$ cat src/rtl/alu_arb_pkg.sv
// alu_arb_pkg: shared types, opcodes and default widths for the ALU share arbiter.
package alu_arb_pkg;
    localparam int WIDTH_DEF = 32;
    localparam int SEL_W_DEF = 3;
    typedef enum logic [1:0] {IDLE, EXEC, RESP} state_e;
    localparam logic [2:0] OP_ADD   = 3'd0;
    localparam logic [2:0] OP_SLL   = 3'd1;
    localparam logic [2:0] OP_SLT   = 3'd2;
    localparam logic [2:0] OP_SLTU  = 3'd3;
    localparam logic [2:0] OP_XOR   = 3'd4;
    localparam logic [2:0] OP_SHIFT = 3'd5;
    localparam logic [2:0] OP_OR    = 3'd6;
    localparam logic [2:0] OP_AND   = 3'd7;
endpackage

$ cat src/rtl/rr_arbiter2.sv
// rr_arbiter2: 2-way one-hot grant; round-robin on ties, or fixed priority to
// requester 0 when ALU_ARB_FIXED_PRIO_EN is defined.
module rr_arbiter2 (
    input  logic [1:0] req,
    input  logic       last,
    output logic [1:0] gnt
);
`ifdef ALU_ARB_FIXED_PRIO_EN
    logic unused_last;
    assign unused_last = last;
    always_comb gnt = req[0] ? 2'b01 : {req[1], 1'b0};
`else
    // last==1 means requester 1 was served most recently, so requester 0 wins a tie
    always_comb gnt = (req == 2'b11) ? (last ? 2'b01 : 2'b10) : req;
`endif
endmodule

$ cat src/rtl/alu_share_arbiter.sv
// alu_share_arbiter: shares one external ALU between two valid/ready requesters.
// Tie policy selectable by ALU_ARB_FIXED_PRIO_EN (see rr_arbiter2).
module alu_share_arbiter
    import alu_arb_pkg::*;
#(
    parameter int WIDTH = WIDTH_DEF,
    parameter int SEL_W = SEL_W_DEF
) (
    input  logic             CLOCK,
    input  logic             RESET,
    input  logic             REQ_VALID0,
    input  logic             REQ_VALID1,
    output logic             REQ_READY0,
    output logic             REQ_READY1,
    input  logic [WIDTH-1:0] REQ_DATA1_0,
    input  logic [WIDTH-1:0] REQ_DATA2_0,
    input  logic [WIDTH-1:0] REQ_DATA1_1,
    input  logic [WIDTH-1:0] REQ_DATA2_1,
    input  logic [SEL_W-1:0] REQ_SELECT_0,
    input  logic [SEL_W-1:0] REQ_SELECT_1,
    input  logic             REQ_ROTATE_0,
    input  logic             REQ_ROTATE_1,
    output logic [WIDTH-1:0] ALU_DATA1,
    output logic [WIDTH-1:0] ALU_DATA2,
    output logic [SEL_W-1:0] ALU_SELECT,
    output logic             ALU_ROTATE,
    input  logic [WIDTH-1:0] ALU_RESULT,
    input  logic             ALU_ZERO,
    input  logic             ALU_SIGN,
    input  logic             ALU_SLTU,
    output logic             RSP_VALID0,
    output logic             RSP_VALID1,
    input  logic             RSP_READY0,
    input  logic             RSP_READY1,
    output logic [WIDTH-1:0] RSP_RESULT,
    output logic             RSP_ZERO,
    output logic             RSP_SIGN,
    output logic             RSP_SLTU
);
    state_e     state_q, state_d;
    logic       owner_q, last_q;
    logic [1:0] gnt;
    logic       accept, open, xfer, win;

    rr_arbiter2 u_arb (.req({REQ_VALID1, REQ_VALID0}), .last(last_q), .gnt(gnt));

    assign accept     = (state_q == RESP) && (owner_q ? RSP_READY1 : RSP_READY0);
    // a new request can enter only when the ALU slot is empty or frees up this cycle
    assign open       = !RESET && ((state_q == IDLE) || accept);
    assign REQ_READY0 = open & gnt[0];
    assign REQ_READY1 = open & gnt[1];
    assign xfer       = REQ_READY0 | REQ_READY1;
    assign win        = gnt[1];
    assign RSP_VALID0 = !RESET && (state_q == RESP) && !owner_q;
    assign RSP_VALID1 = !RESET && (state_q == RESP) && owner_q;

    always_comb begin
        state_d = IDLE;
        if (xfer) state_d = EXEC;
        else if (state_q == EXEC || (state_q == RESP && !accept)) state_d = RESP;
    end

    always_ff @(posedge CLOCK) begin
        if (RESET) begin
            state_q    <= IDLE;
            owner_q    <= 1'b0;
            last_q     <= 1'b1;
            ALU_DATA1  <= '0;
            ALU_DATA2  <= '0;
            ALU_SELECT <= '0;
            ALU_ROTATE <= 1'b0;
            RSP_RESULT <= '0;
            RSP_ZERO   <= 1'b0;
            RSP_SIGN   <= 1'b0;
            RSP_SLTU   <= 1'b0;
        end else begin
            state_q <= state_d;
            if (xfer) begin
                owner_q    <= win;
                last_q     <= win;
                ALU_DATA1  <= win ? REQ_DATA1_1 : REQ_DATA1_0;
                ALU_DATA2  <= win ? REQ_DATA2_1 : REQ_DATA2_0;
                ALU_SELECT <= win ? REQ_SELECT_1 : REQ_SELECT_0;
                ALU_ROTATE <= win ? REQ_ROTATE_1 : REQ_ROTATE_0;
            end
            if (state_q == EXEC) begin
                RSP_RESULT <= ALU_RESULT;
                RSP_ZERO   <= ALU_ZERO;
                RSP_SIGN   <= ALU_SIGN;
                RSP_SLTU   <= ALU_SLTU;
            end
        end
    end
endmodule

$ cat config.mk
export PLATFORM = asap7
export DESIGN_NAME = alu_share_arbiter
export DESIGN_NICKNAME = d
export VERILOG_FILES = /design/src/rtl/alu_arb_pkg.sv /design/src/rtl/rr_arbiter2.sv /design/src/rtl/alu_share_arbiter.sv
export SDC_FILE = /design/constraint.sdc
export NUM_CORES = 1
export LEC_CHECK = 0
export BUFFER_PORTS_ARGS = -buffer_cell BUFx4_ASAP7_75t_R
export CORE_MARGIN = 1.5
export CORE_UTILIZATION = 50
export CORNER = BC
export CTS_CLUSTER_DIAMETER = 20
export DETAILED_ROUTE_END_ITERATION = 6
export PLACE_DENSITY = 0.83
export SKIP_LAST_GASP = 1
export SLEW_MARGIN = 5
export SYNTH_ARGS = -nofsm -noshare
export SYNTH_HDL_FRONTEND = slang
export SYNTH_SLANG_ARGS = --single-unit
$ cat constraint.sdc
# times in ps, capacitances in fF
create_clock -name CLOCK -period 240 [get_ports CLOCK]
set_input_delay 48 -clock CLOCK [delete_from_list [all_inputs] [get_ports CLOCK]]
set_output_delay 48 -clock CLOCK [all_outputs]
set_load 2 [all_outputs]
# --- After elaboration in Yosys (flattened, before gate mapping) ---
# Index checks and enable logic that the tools add are counted.
word_totals:
  regBits: 107
  in_bits: 177
  elab_cells: 40
  out_inout_bits: 107
op_classes:
  muxes: 9
  n_eq_ne: 3
  reduce_logical: 13
  bitwise: 3
ops:
  columns: ["op", "n"]
  rows:
  - ["$mux W32", 2]
  - ["$logic_and A1 B1 Y1", 6]
  - ["$mux W2", 3]
  - ["$eq A2 B2 Y1 const B", 2]
  - ["$logic_not A1 Y1", 3]
  - ["$mux W1", 3]
  - ["$mux W3", 1]
  - ["$and A1 B1 Y1", 2]
  - ["$eq A2 B1 Y1 const B", 1]
  - ["$logic_not A2 Y1", 1]
  - ["$logic_or A1 B1 Y1", 2]
  - ["$reduce_or A2 Y1", 1]
  - ["$or A1 B1 Y1", 1]

# --- Depth between registers and ports, before layout ---
# Gate-level depths: netlist of the first run.
depth:
  ltp_word: 7
  ltp_mapped: 8
  depth_no_buf: 4

# --- Hierarchy ---
# From an unflattened synthesis of the first run, not the netlist that was laid out.
hier_totals:
  hier_cells: 610
  hier_area_um2: 74.198
by_module_without_submodules:
  columns: ["module", "instances", "cells_per_inst", "area_each_um2"]
  rows:
  - ["alu_share_arbiter", 1, 607, 73.921]
  - ["rr_arbiter2", 1, 3, 0.277]

# --- Least setup slack after synthesis of the first run ---
# No wires, ideal clock.
synth_path:
  kind: "register to output"
  startpoint: "register state_q[0]"
  endpoint: "output port RSP_VALID1"
  path_slack_ps: 49.5
  t_arrival_ps: 142.5
  path_buffers: 2
  path_stages_with_launch: 6
  required_ps: 192.0
  cell_sequence: "DFFHQNx1 INVx1 BUFx2 BUFx2 OR4x1 INVx1"
synth_via:
  elab_chain_cells: 3
synth_lines:
  columns: ["item", "line_no", "source"]
  rows:
  - ["start: declaration", "alu_share_arbiter.sv:40", "state_e state_q, state_d;"]
  - ["start signal: assignment", "alu_share_arbiter.sv:77", "state_q <= state_d;"]
  - ["$eq A2 B2 Y1", "alu_share_arbiter.sv:55", "assign RSP_VALID1 = !RESET && (state_q == RESP) && owner_q;"]
  - ["$logic_and A1 B1 Y1 (2 in a row)", "alu_share_arbiter.sv:55", null]
  - ["end: declaration", "alu_share_arbiter.sv:32", "output logic RSP_VALID1,"]
# No other way between the ends.

# --- Worst setup path in the final report of the first run ---
layout_path:
  startpoint: "register state_q[0]"
  endpoint: "register ALU_DATA1[13]"
layout_via:
  elab_chain_cells: 6
layout_lines:
  columns: ["item", "line_no", "source"]
  rows:
  - ["$eq A2 B2 Y1", "alu_share_arbiter.sv:47", "assign accept = (state_q == RESP) && (owner_q ? RSP_READY1 : RSP_READY0);"]
  - ["$logic_and A1 B1 Y1", "alu_share_arbiter.sv:47", null]
  - ["$logic_or A1 B1 Y1 *", "alu_share_arbiter.sv:49", "assign open = !RESET && ((state_q == IDLE) || accept);"]
  - ["$logic_and A1 B1 Y1 *", "alu_share_arbiter.sv:49", null]
  - ["$and A1 B1 Y1 (on tied branches)", "alu_share_arbiter.sv:50, alu_share_arbiter.sv:51", null]
  - ["$or A1 B1 Y1 *", "alu_share_arbiter.sv:52", "assign xfer = REQ_READY0 | REQ_READY1;"]
  - ["end signal: assignment", "alu_share_arbiter.sv:81", "ALU_DATA1 <= win ? REQ_DATA1_1 : REQ_DATA1_0;"]
  - ["end: declaration", "alu_share_arbiter.sv:23", "output logic [WIDTH-1:0] ALU_DATA1,"]
# Every way passes the cells marked *; elsewhere a longest branch is shown, timed or not.
# A chain may end at the register's enable or synchronous reset.

==> impl_metrics.env, run 1 <==
export IMPL_outcome="finished with violations"
export IMPL_violations="setup timing"
export IMPL_grt_overflow=0
export IMPL_cp_slowest_cell="DFFHQNx1"
export IMPL_post_synth_top_count_cell="INVx1"
export IMPL_fill_cells=853
export IMPL_clkSinkCount=107
export IMPL_dieArea_um2=252.6
export IMPL_first_pass_iters=4
export IMPL_synthTopCellsByCount="110 x INVx1, 109 x AO21x1, 109 x OA211x2, 107 x DFFHQNx1, 65 x BUFx2"
export IMPL_drv_slew=0
export IMPL_yosys_area_top_type="DFFHQNx1"
export IMPL_grt_max_degree=63
export IMPL_ys_async_sr_fraction=0
export IMPL_finalPower_mw=2.137
export IMPL_regArea_um2=31.22
export IMPL_layout_drive_gt1_share=0.5585
export IMPL_fin_worst_skew_ps=3.052
export IMPL_grt_usage=0.1103
export IMPL_finalCritPeriodShare=1.100
export IMPL_cp_start_kind="flip-flop"
export IMPL_num_nets_final=1078
export IMPL_yosysWarnings=1
export IMPL_avgSynthCellArea_um2=0.1263
export IMPL_ant_nets=0
export IMPL_dp_hpwl_um=1868
export IMPL_synth_ff_type="DFFHQNx1"
export IMPL_die_height_um=15.89
export IMPL_num_rows=47
export IMPL_via_per_inst=7.320
export IMPL_cpPeakStageDelay_ps=48
export IMPL_crit_end="ALU_DATA1[13]"
export IMPL_post_route_min_period_ps=263.9
export IMPL_yosys_top_cells_area="DFFHQNx1 38%, OA211x2 15%, AO21x1 11%"
export IMPL_multi_input_area_um2=40.11
export IMPL_worst_setup_path_end_kind="flip-flop"
export IMPL_clock_root_buffer="BUFx4"
export IMPL_clk_pin_slew_worst_paths_ps=23
export IMPL_h_tree_depth=3
export IMPL_crit_arrival_ps=305
export IMPL_coreArea_um2=163.1
export IMPL_hold_violations=0
export IMPL_insertion_delay_ps=49
export IMPL_relSlewSlack=0.3153
export IMPL_syn_inst=658
export IMPL_grt_pass1_vias=6957
export IMPL_setup_viol=32
export IMPL_io_buffers=283
export IMPL_area_growth_pct=36.73
export IMPL_m4_length_um=303
export IMPL_yosysSeqAreaShare=0.3754
export IMPL_cts_tree="done"
export IMPL_place_ws_ps=17.23
export IMPL_maxCapViolCount=0
export IMPL_worst_slack_ps=-23.92
export IMPL_p_leak_nw=69.70
export IMPL_synth_top_area_frac=0.3754
export IMPL_crit_type="flip-flop to flip-flop"
export IMPL_grt_pass1_wl_um=3570
export IMPL_hold_class="primary input to flip-flop"
export IMPL_crit_start="state_q[0]"
export IMPL_top_layer_used="M5"
export IMPL_gp_congestion=0.5809
export IMPL_wl_per_cell_um=2.382
export IMPL_routed_wl_m3_um=1080
export IMPL_path_cells="INVx1 > OR3x2 > BUFx24 > OAI22x1 > OA21x2"
export IMPL_totalNegativeSetupSlack_ps=-493.2
export IMPL_io_pins=284
export IMPL_r2r_start="state_q[0]"
export IMPL_fmax_ghz=3.789
export IMPL_required_ps=281
export IMPL_crit_fanout=62
export IMPL_synth_distinct_cells=25
export IMPL_r2r_cells=5
export IMPL_grt_setup_unrepaired="yes"
export IMPL_tightest_slew_ps=219.1
export IMPL_yosys_register_bits=107
export IMPL_clockBufferDepth=2
export IMPL_power_density_nw_per_um2=18800
export IMPL_drc=0
export IMPL_num_vias=7320
export IMPL_rrSetupSlack_ps=-24
export IMPL_drt_iter0_markers=376
export IMPL_ir_worst_vdd_uv=6420
export IMPL_die_w_um=15.89
export IMPL_drt_total_wl_um=2382
export IMPL_diodes=0
export IMPL_wl_m2_um=782
export IMPL_start_util=0.5097
export IMPL_r2r_end="ALU_DATA1[13]"
export IMPL_cts_made_buffers=9
export IMPL_netlist_area_um2=83.12
export IMPL_syn_nets=835
cell type report:
| cell class | instances | share of cell area |
|---|---|---|
| sequential | 107 | 0.2747 |
| timing repair buffer | 307 | 0.2830 |
| inverter | 111 | 0.04298 |
| clock inverter | 2 | 0.001796 |
| clock buffer | 14 | 0.02053 |
| multi-input combinational | 365 | 0.3529 |
| tap | 94 | 0.02412 |
logic make-up (layout without fill, tap and decap cells):
kind of cell / count (synthesis) / in the layout / synth area share
flops: 107 / 107 / 0.3754
simple gates: 16 / 16 / 0.01789
compound gates: 349 / 349 / 0.4645
buf+inv: 186 / 434 / 0.1423
through the flow:
stage               hold slack (ps)  utilization  area (um^2)  cells
floorplan                     45.28            -        83.12    658
global placement              46.73       0.6791        110.8    981
detailed placement            46.94       0.6791        110.8    981
CTS                           20.23       0.6962        113.5    999
global route                  17.73       0.6969        113.7   1000
finish                        20.94       0.6969        113.7   1000
cell usage in the layout (no fill, tap or decap), types with 2 or more instances in the layout:
cell,count
OA21x2,64
NAND2x1,3
INVx1,109
AND3x1,3
AND2x2,3
BUFx4,291
OA211x2,109
BUFx24,4
INVx5,2
INVx2,2
BUFx3,14
NOR2x1,2
OAI22x1,62
DFFHQNx1,106
BUFx6f,8
AO21x1,109
BUFx12,2
worst min path at each step:
stage	start	cells past startpoint	end	slack, ps
after CTS	ALU_RESULT[22]	2	RSP_RESULT[22]	20
after floorplan	ALU_ROTATE	2	ALU_ROTATE	45
after global placement	ALU_DATA1[18]	2	ALU_DATA1[18]	47
after detailed placement	ALU_DATA2[23]	2	ALU_DATA2[23]	47
final	ALU_RESULT[14]	2	RSP_RESULT[14]	21
after global routing	ALU_RESULT[14]	2	RSP_RESULT[14]	18
power by group:
part           switching, mW  total (mW)  internal (mW)
clock network          0.232       0.501          0.269
logic                  0.313       0.777          0.464
registers             0.0584       0.858          0.800
registers in the layout, summed over array words and instances (netlist names), 2 cells and up:
signal,cells
ALU_DATA1,32
ALU_DATA2,32
ALU_SELECT,3
RSP_RESULT,32
state_q,2
per-layer routing:
metal | global-route usage | vias to the layer above
M1 | - | 2811
M2 | 0.2212 | 3771
M3 | 0.2139 | 553
M4 | 0.05112 | 185
M5 | 0.05575 | 0
M6 | 0 | 0
M7 | 0 | -
worst max-delay path: cells and delay by family, from the launching register on:
family	cells	cell delay (ps)
flip-flops	1	48
buffers and inverters	2	47
AO/OA/AOI/OAI	2	57
AND/OR/NAND/NOR	1	35
repair_timing:
item,CTS,global route
setup buffers,2,1
endpoints found under the setup margin,2,4
hold buffers,0,0
resized for setup,4,1
pin swaps,2,1
No activity file was read; power rests on OpenSTA's default activity.
==> run 2, diff against run 1 <==
Settings changed: ABC_AREA from default to 1, PLACE_DENSITY 0.83 to 0.82.
==> run 2 against run 1 <==
Against the previous run: the flow now finishes without violations; fmax grew 15%; via count shrank 11%; hold slack got worse by 14 ps; setup slack improved by 35 ps; global-route usage down 1.8 points; critical path type is now flip-flop to primary output; critical endpoint is now REQ_READY1; largest cell class unchanged.
==> impl_metrics.env, run 2 <==
export IMPL_outcome="finished, final reports clean"
export IMPL_drv_slew=0
export IMPL_final_common_cell="BUFx4"
export IMPL_start_util=0.5112
export IMPL_reg_top3="ALU_DATA1 (32), ALU_DATA2 (32), RSP_RESULT (32)"
export IMPL_synth_ff_type="DFFHQNx1"
export IMPL_cp_slowest_cell="DFFHQNx1"
export IMPL_dieArea_um2=262.0
export IMPL_hold_violations=0
export IMPL_fill_cells=909
export IMPL_yosysSeqAreaShare=0.3589
export IMPL_clkSinkCount=107
export IMPL_wl_m2_um=723
export IMPL_synth_top_area_frac=0.3589
export IMPL_grt_pass1_wl_um=3131
export IMPL_fin_hold_ws_ps=7.150
export IMPL_yosys_area_top_type="DFFHQNx1"
export IMPL_final_core_util=0.7018
export IMPL_post_synth_top_count_cell="INVx1"
export IMPL_num_rows=48
export IMPL_area_growth_pct=37.28
export IMPL_yosys_register_bits=107
export IMPL_crit_type="flip-flop to primary output"
export IMPL_syn_nets=945
export IMPL_io_pins=284
export IMPL_hold_class="primary input to flip-flop"
export IMPL_grt_pass1_vias=6325
export IMPL_yosysWarnings=1
export IMPL_avgSynthCellArea_um2=0.1132
export IMPL_fmax_ghz=4.363
export IMPL_coreArea_um2=170.1
export IMPL_grt_usage=0.09271
export IMPL_finalCritPeriodShare=0.9551
export IMPL_grt_overflow=0
export IMPL_clk_pin_slew_worst_paths_ps=24
export IMPL_drc=0
export IMPL_place_ws_ps=24.24
export IMPL_yosys_top_cells_area="DFFHQNx1 36%, NAND2x1 18%, NAND3x1 11%"
export IMPL_relSlewSlack=0.2556
export IMPL_maxCapViolCount=0
export IMPL_dp_hpwl_um=1647
export IMPL_ys_async_sr_fraction=0
export IMPL_die_w_um=16.19
export IMPL_io_buffers=283
export IMPL_num_nets_final=1210
export IMPL_crit_fanout=3
export IMPL_ant_nets=0
export IMPL_cp_start_kind="flip-flop"
export IMPL_gp_congestion=0.5606
export IMPL_ir_worst_vdd_uv=4886
export IMPL_clockBufferDepth=2
export IMPL_mostFrequentLayoutCells="292 x BUFx4, 182 x INVx1, 176 x NAND2x1"
export IMPL_syn_inst=768
export IMPL_required_ps=192
export IMPL_diodes=0
export IMPL_ctsResizeCount=0
export IMPL_synthTopCellsByCount="182 x INVx1, 177 x NAND2x1, 107 x DFFHQNx1, 68 x NOR2x1"
export IMPL_cpMostUsedCell="AOI21x1"
export IMPL_tightest_slew_ps=238.2
export IMPL_fin_area_um2=119.4
export IMPL_h_tree_depth=3
export IMPL_crit_arrival_ps=181
export IMPL_cts_tree="done"
export IMPL_fin_worst_skew_ps=3.496
export IMPL_netlist_area_um2=86.94
export IMPL_setup_viol=0
export IMPL_multi_input_area_um2=43.62
export IMPL_routed_wl_m3_um=822
export IMPL_p_leak_nw=74.30
export IMPL_via_per_inst=5.766
export IMPL_num_vias=6539
export IMPL_grt_setup_unrepaired="no"
export IMPL_power_density_nw_per_um2=14980
export IMPL_insertion_delay_ps=50
export IMPL_clock_root_buffer="BUFx4"
export IMPL_dpl_instance_area_um2=117.1
export IMPL_totalNegativeSetupSlack_ps=0
export IMPL_cts_made_buffers=9
export IMPL_die_height_um=16.19
export IMPL_layout_drive_gt1_share=0.3449
export IMPL_grt_max_degree=71
export IMPL_m4_length_um=307
export IMPL_regArea_um2=31.20
export IMPL_first_pass_iters=3
export IMPL_wl_per_cell_um=1.785
export IMPL_drt_total_wl_um=2024
export IMPL_worst_setup_path_end_kind="primary output"
export IMPL_path_cells="AOI21x1 > AOI21x1 > NAND2x1 > INVx1 > BUFx4"
export IMPL_drt_iter0_markers=191
export IMPL_cpPeakStageDelay_ps=51
export IMPL_synth_distinct_cells=18
export IMPL_worst_slack_ps=10.77
export IMPL_post_route_min_period_ps=229.2
==> run 2: worst max-delay path: cells and delay by family (launching register included) <==
family / cells / cell delay [ps]
and+or+nand+nor: 1 / 17
AOI/OAI and AO/OA: 2 / 35
DFF: 1 / 51
buffers and inverters: 2 / 27
==> run 2: repair_timing <==
| item | CTS | global route |
|---|---|---|
| hold buffers | 0 | 0 |
| setup buffers | 0 | 3 |
| setup endpoints to repair | 0 | 2 |
==> run 2: logic make-up after synthesis <==
kind of cell	Yosys count	share of synthesized area
AO/OA/AOI/OAI	116	0.1348
AND/OR/NAND/NOR	312	0.3663
flip-flops	107	0.3589
buffers and inverters	233	0.1400
==> run 2: final timing paths <==
check              from      endpoint  slack [ps]  cells after the start
max          state_q[1]    REQ_READY1          11                      5
min               RESET       owner_q           7                      2
max reg2reg     owner_q  ALU_DATA1[6]          27                      9
min reg2reg      last_q        last_q          38                      1
==> run 2: layout make-up <==
class	count	area share
Clock buffer	10	0.008673
Clock inverter	6	0.008185
Inverter	185	0.06853
Multi-Input combinational cell	428	0.3655
Sequential cell	107	0.2614
Tap cell	96	0.02345
Timing Repair Buffer	302	0.2642
==> run 2: power breakdown <==
part           switching, mW  total [mW]  internal [mW]
Combinational          0.301       0.627          0.326
Clock                  0.242       0.362          0.120
Sequential            0.0308       0.799          0.768
==> run 2: per-layer routing <==
metal,share of wire,GRT usage,vias up
M1,-,-,2823
M2,0.36,0.1843,3154
M3,0.41,0.1613,404
M4,0.15,0.06786,158
M5,0.084,0.04757,0
M6,0,0,0
M7,0,0,-
==> run 2: per-stage QoR <==
stage	total power, mW	std cells
global placement	1.449	1115
detailed placement	1.453	1115
global route	1.846	1134
floorplan	1.201	768
finish	1.788	1134
CTS	1.798	1131
==> run 3, diff against run 2 <==
Settings changed: CORE_UTILIZATION 50 to 30, PLACE_DENSITY 0.82 to default.
==> run 3 against run 2 <==
Against the previous run: utilization is 27 points lower; clock-buffer cell count is 1 higher; register-to-register slack worse by 22 ps; clock skew is 0.74 ps lower; non-clock buffer count is 10 higher; largest cell class unchanged; first-iteration DRC count is 21% lower; via count is 0.86% higher; global-route usage is 2.6 points lower; clock power is 6.6% higher; wire length is 12% higher; flip-flop and latch count stayed put.
==> impl_metrics.env, run 3 (synthesis results as in run 2) <==
export IMPL_cp_start_kind="flip-flop"
export IMPL_clkSinkCount=107
export IMPL_drv_slew=0
export IMPL_area_growth_pct=39.96
export IMPL_grt_setup_unrepaired="yes"
export IMPL_ir_worst_vdd_uv=4673
export IMPL_totalNegativeSetupSlack_ps=0
export IMPL_reg_top3="ALU_DATA1 (32), ALU_DATA2 (32), RSP_RESULT (32)"
export IMPL_cpPeakStageDelay_ps=48
export IMPL_fin_worst_skew_ps=2.753
export IMPL_grt_overflow=0
export IMPL_swShare=0.3182
export IMPL_cts_hold_buf=0
export IMPL_fmax_ghz=4.249
export IMPL_insertion_delay_ps=50
export IMPL_p_seq_frac=0.437
export IMPL_first_pass_iters=3
export IMPL_ant_nets=0
export IMPL_multi_input_area_um2=43.68
export IMPL_cts_tree="done"
export IMPL_critPathBufInv=4
export IMPL_finalPower_mw=1.828
export IMPL_critPathTopFamily="buffers and inverters"
export IMPL_crit_arrival_ps=285
export IMPL_relSlewSlack=0.4530
export IMPL_fill_cells=1499
export IMPL_grt_pass1_vias=6372
export IMPL_mostFrequentLayoutCells="292 x BUFx4, 182 x INVx1, 175 x NAND2x1"
export IMPL_crit_fanout=33
export IMPL_num_rows=62
export IMPL_num_vias=6595
export IMPL_grt_usage=0.06679
export IMPL_hold_violations=0
export IMPL_cpMostUsedCell="BUFx3"
export IMPL_final_common_cell="BUFx4"
export IMPL_required_ps=289
export IMPL_cp_slowest_cell="DFFHQNx1"
export IMPL_gp_congestion=0.5502
export IMPL_num_nets_final=1220
export IMPL_grt_max_degree=87
export IMPL_p_leak_nw=76.15
export IMPL_drt_iter0_markers=151
export IMPL_coreArea_um2=284.7
export IMPL_maxCapViolCount=0
export IMPL_hold_class="primary input to flip-flop"
export IMPL_dieArea_um2=400.9
export IMPL_setup_viol=0
export IMPL_start_util=0.3053
export IMPL_worst_setup_path_end_kind="flip-flop"
export IMPL_tightest_slew_ps=175.0
export IMPL_layout_drive_gt1_share=0.3521
export IMPL_grt_pass1_wl_um=3436
export IMPL_p_sw_uw=581.9
export IMPL_io_buffers=283
export IMPL_h_tree_depth=3
export IMPL_power_frac_clock=0.211
export IMPL_wl_per_cell_um=1.929
export IMPL_diodes=0
export IMPL_path_cells="INVx2 > NAND2x2 > AOI21x1 > BUFx3 > OAI21x1 > BUFx6f > BUFx3 > NAND3x1 > NAND2x1"
export IMPL_post_route_min_period_ps=235.3
export IMPL_power_density_nw_per_um2=15030
export IMPL_drc=0
export IMPL_drt_total_wl_um=2261
export IMPL_fin_hold_ws_ps=6.960
export IMPL_clock_root_buffer="BUFx4"
export IMPL_cts_made_buffers=9
export IMPL_outcome="finished, final reports clean"
export IMPL_io_pins=284
export IMPL_intPower_mw=1.246
export IMPL_via_per_inst=5.627
export IMPL_clockBufferDepth=2
export IMPL_die_w_um=20.02
export IMPL_regArea_um2=31.20
export IMPL_die_height_um=20.02
export IMPL_finalCritPeriodShare=0.9806
export IMPL_dp_hpwl_um=1793
export IMPL_clk_pin_slew_worst_paths_ps=23
export IMPL_p_comb_frac=0.352
export IMPL_crit_type="flip-flop to flip-flop"
==> run 3: through the flow <==
| stage | setup WS [ps] | utilization | area [um^2] | std cells |
|---|---|---|---|---|
| after global routing | -0.6752 | 0.4273 | 121.7 | 1172 |
| after detailed placement | 12.09 | 0.4161 | 118.5 | 1149 |
| final | 4.665 | 0.4273 | 121.7 | 1172 |
| after CTS | -0.9431 | 0.4248 | 121.0 | 1168 |
| after floorplan | 53.83 | - | 86.94 | 768 |
| after global placement | 12.01 | 0.4161 | 118.5 | 1149 |
==> run 3: layer usage <==
| metal | wire length, um | global-route usage | part of all wire |
|---|---|---|---|
| M2 | 878 | 0.1415 | 0.39 |
| M4 | 283 | 0.04374 | 0.13 |
| M7 | 0 | 0 | 0 |
| M5 | 177 | 0.03231 | 0.078 |
| M3 | 922 | 0.1143 | 0.41 |
| M6 | 0 | 0 | 0 |
==> run 3: power groups by stage <==
stage / Combinational (mW) / Sequential (mW) / Clock (mW)
2_1_floorplan: 0.379 / 0.823 / 0
3_3_place_gp: 0.640 / 0.825 / 0
3_5_place_dp: 0.642 / 0.825 / 0
4_1_cts: 0.646 / 0.799 / 0.401
5_1_grt: 0.676 / 0.802 / 0.418
6_report: 0.644 / 0.798 / 0.386
==> run 3: path summary, 6_finish.rpt <==
path	start	end	slack (ps)	depth (start not counted)
hold reg to reg	ALU_DATA1[5]	ALU_DATA1[5]	48	3
setup reg to reg	owner_q	ALU_DATA2[30]	5	9
hold / removal	RESET	owner_q	7	2
setup / recovery	owner_q	ALU_DATA2[30]	5	9
==> run 3: repair_timing <==
| item | CTS | global route |
|---|---|---|
| endpoints found under the setup margin | 2 | 16 |
| gates cloned | 0 | 2 |
| setup buffers | 3 | 2 |
| gates resized for setup | 1 | 3 |
| pin swaps | 3 | 5 |
==> run 3: area by class of cell <==
type / count / area share
well taps: 124 / 0.02971
flip-flops and latches: 107 / 0.2564
inverters: 185 / 0.06722
clock buffers: 11 / 0.01006
clock inverters: 5 / 0.007668
repair buffers: 312 / 0.2699
multi-input cells: 428 / 0.3590
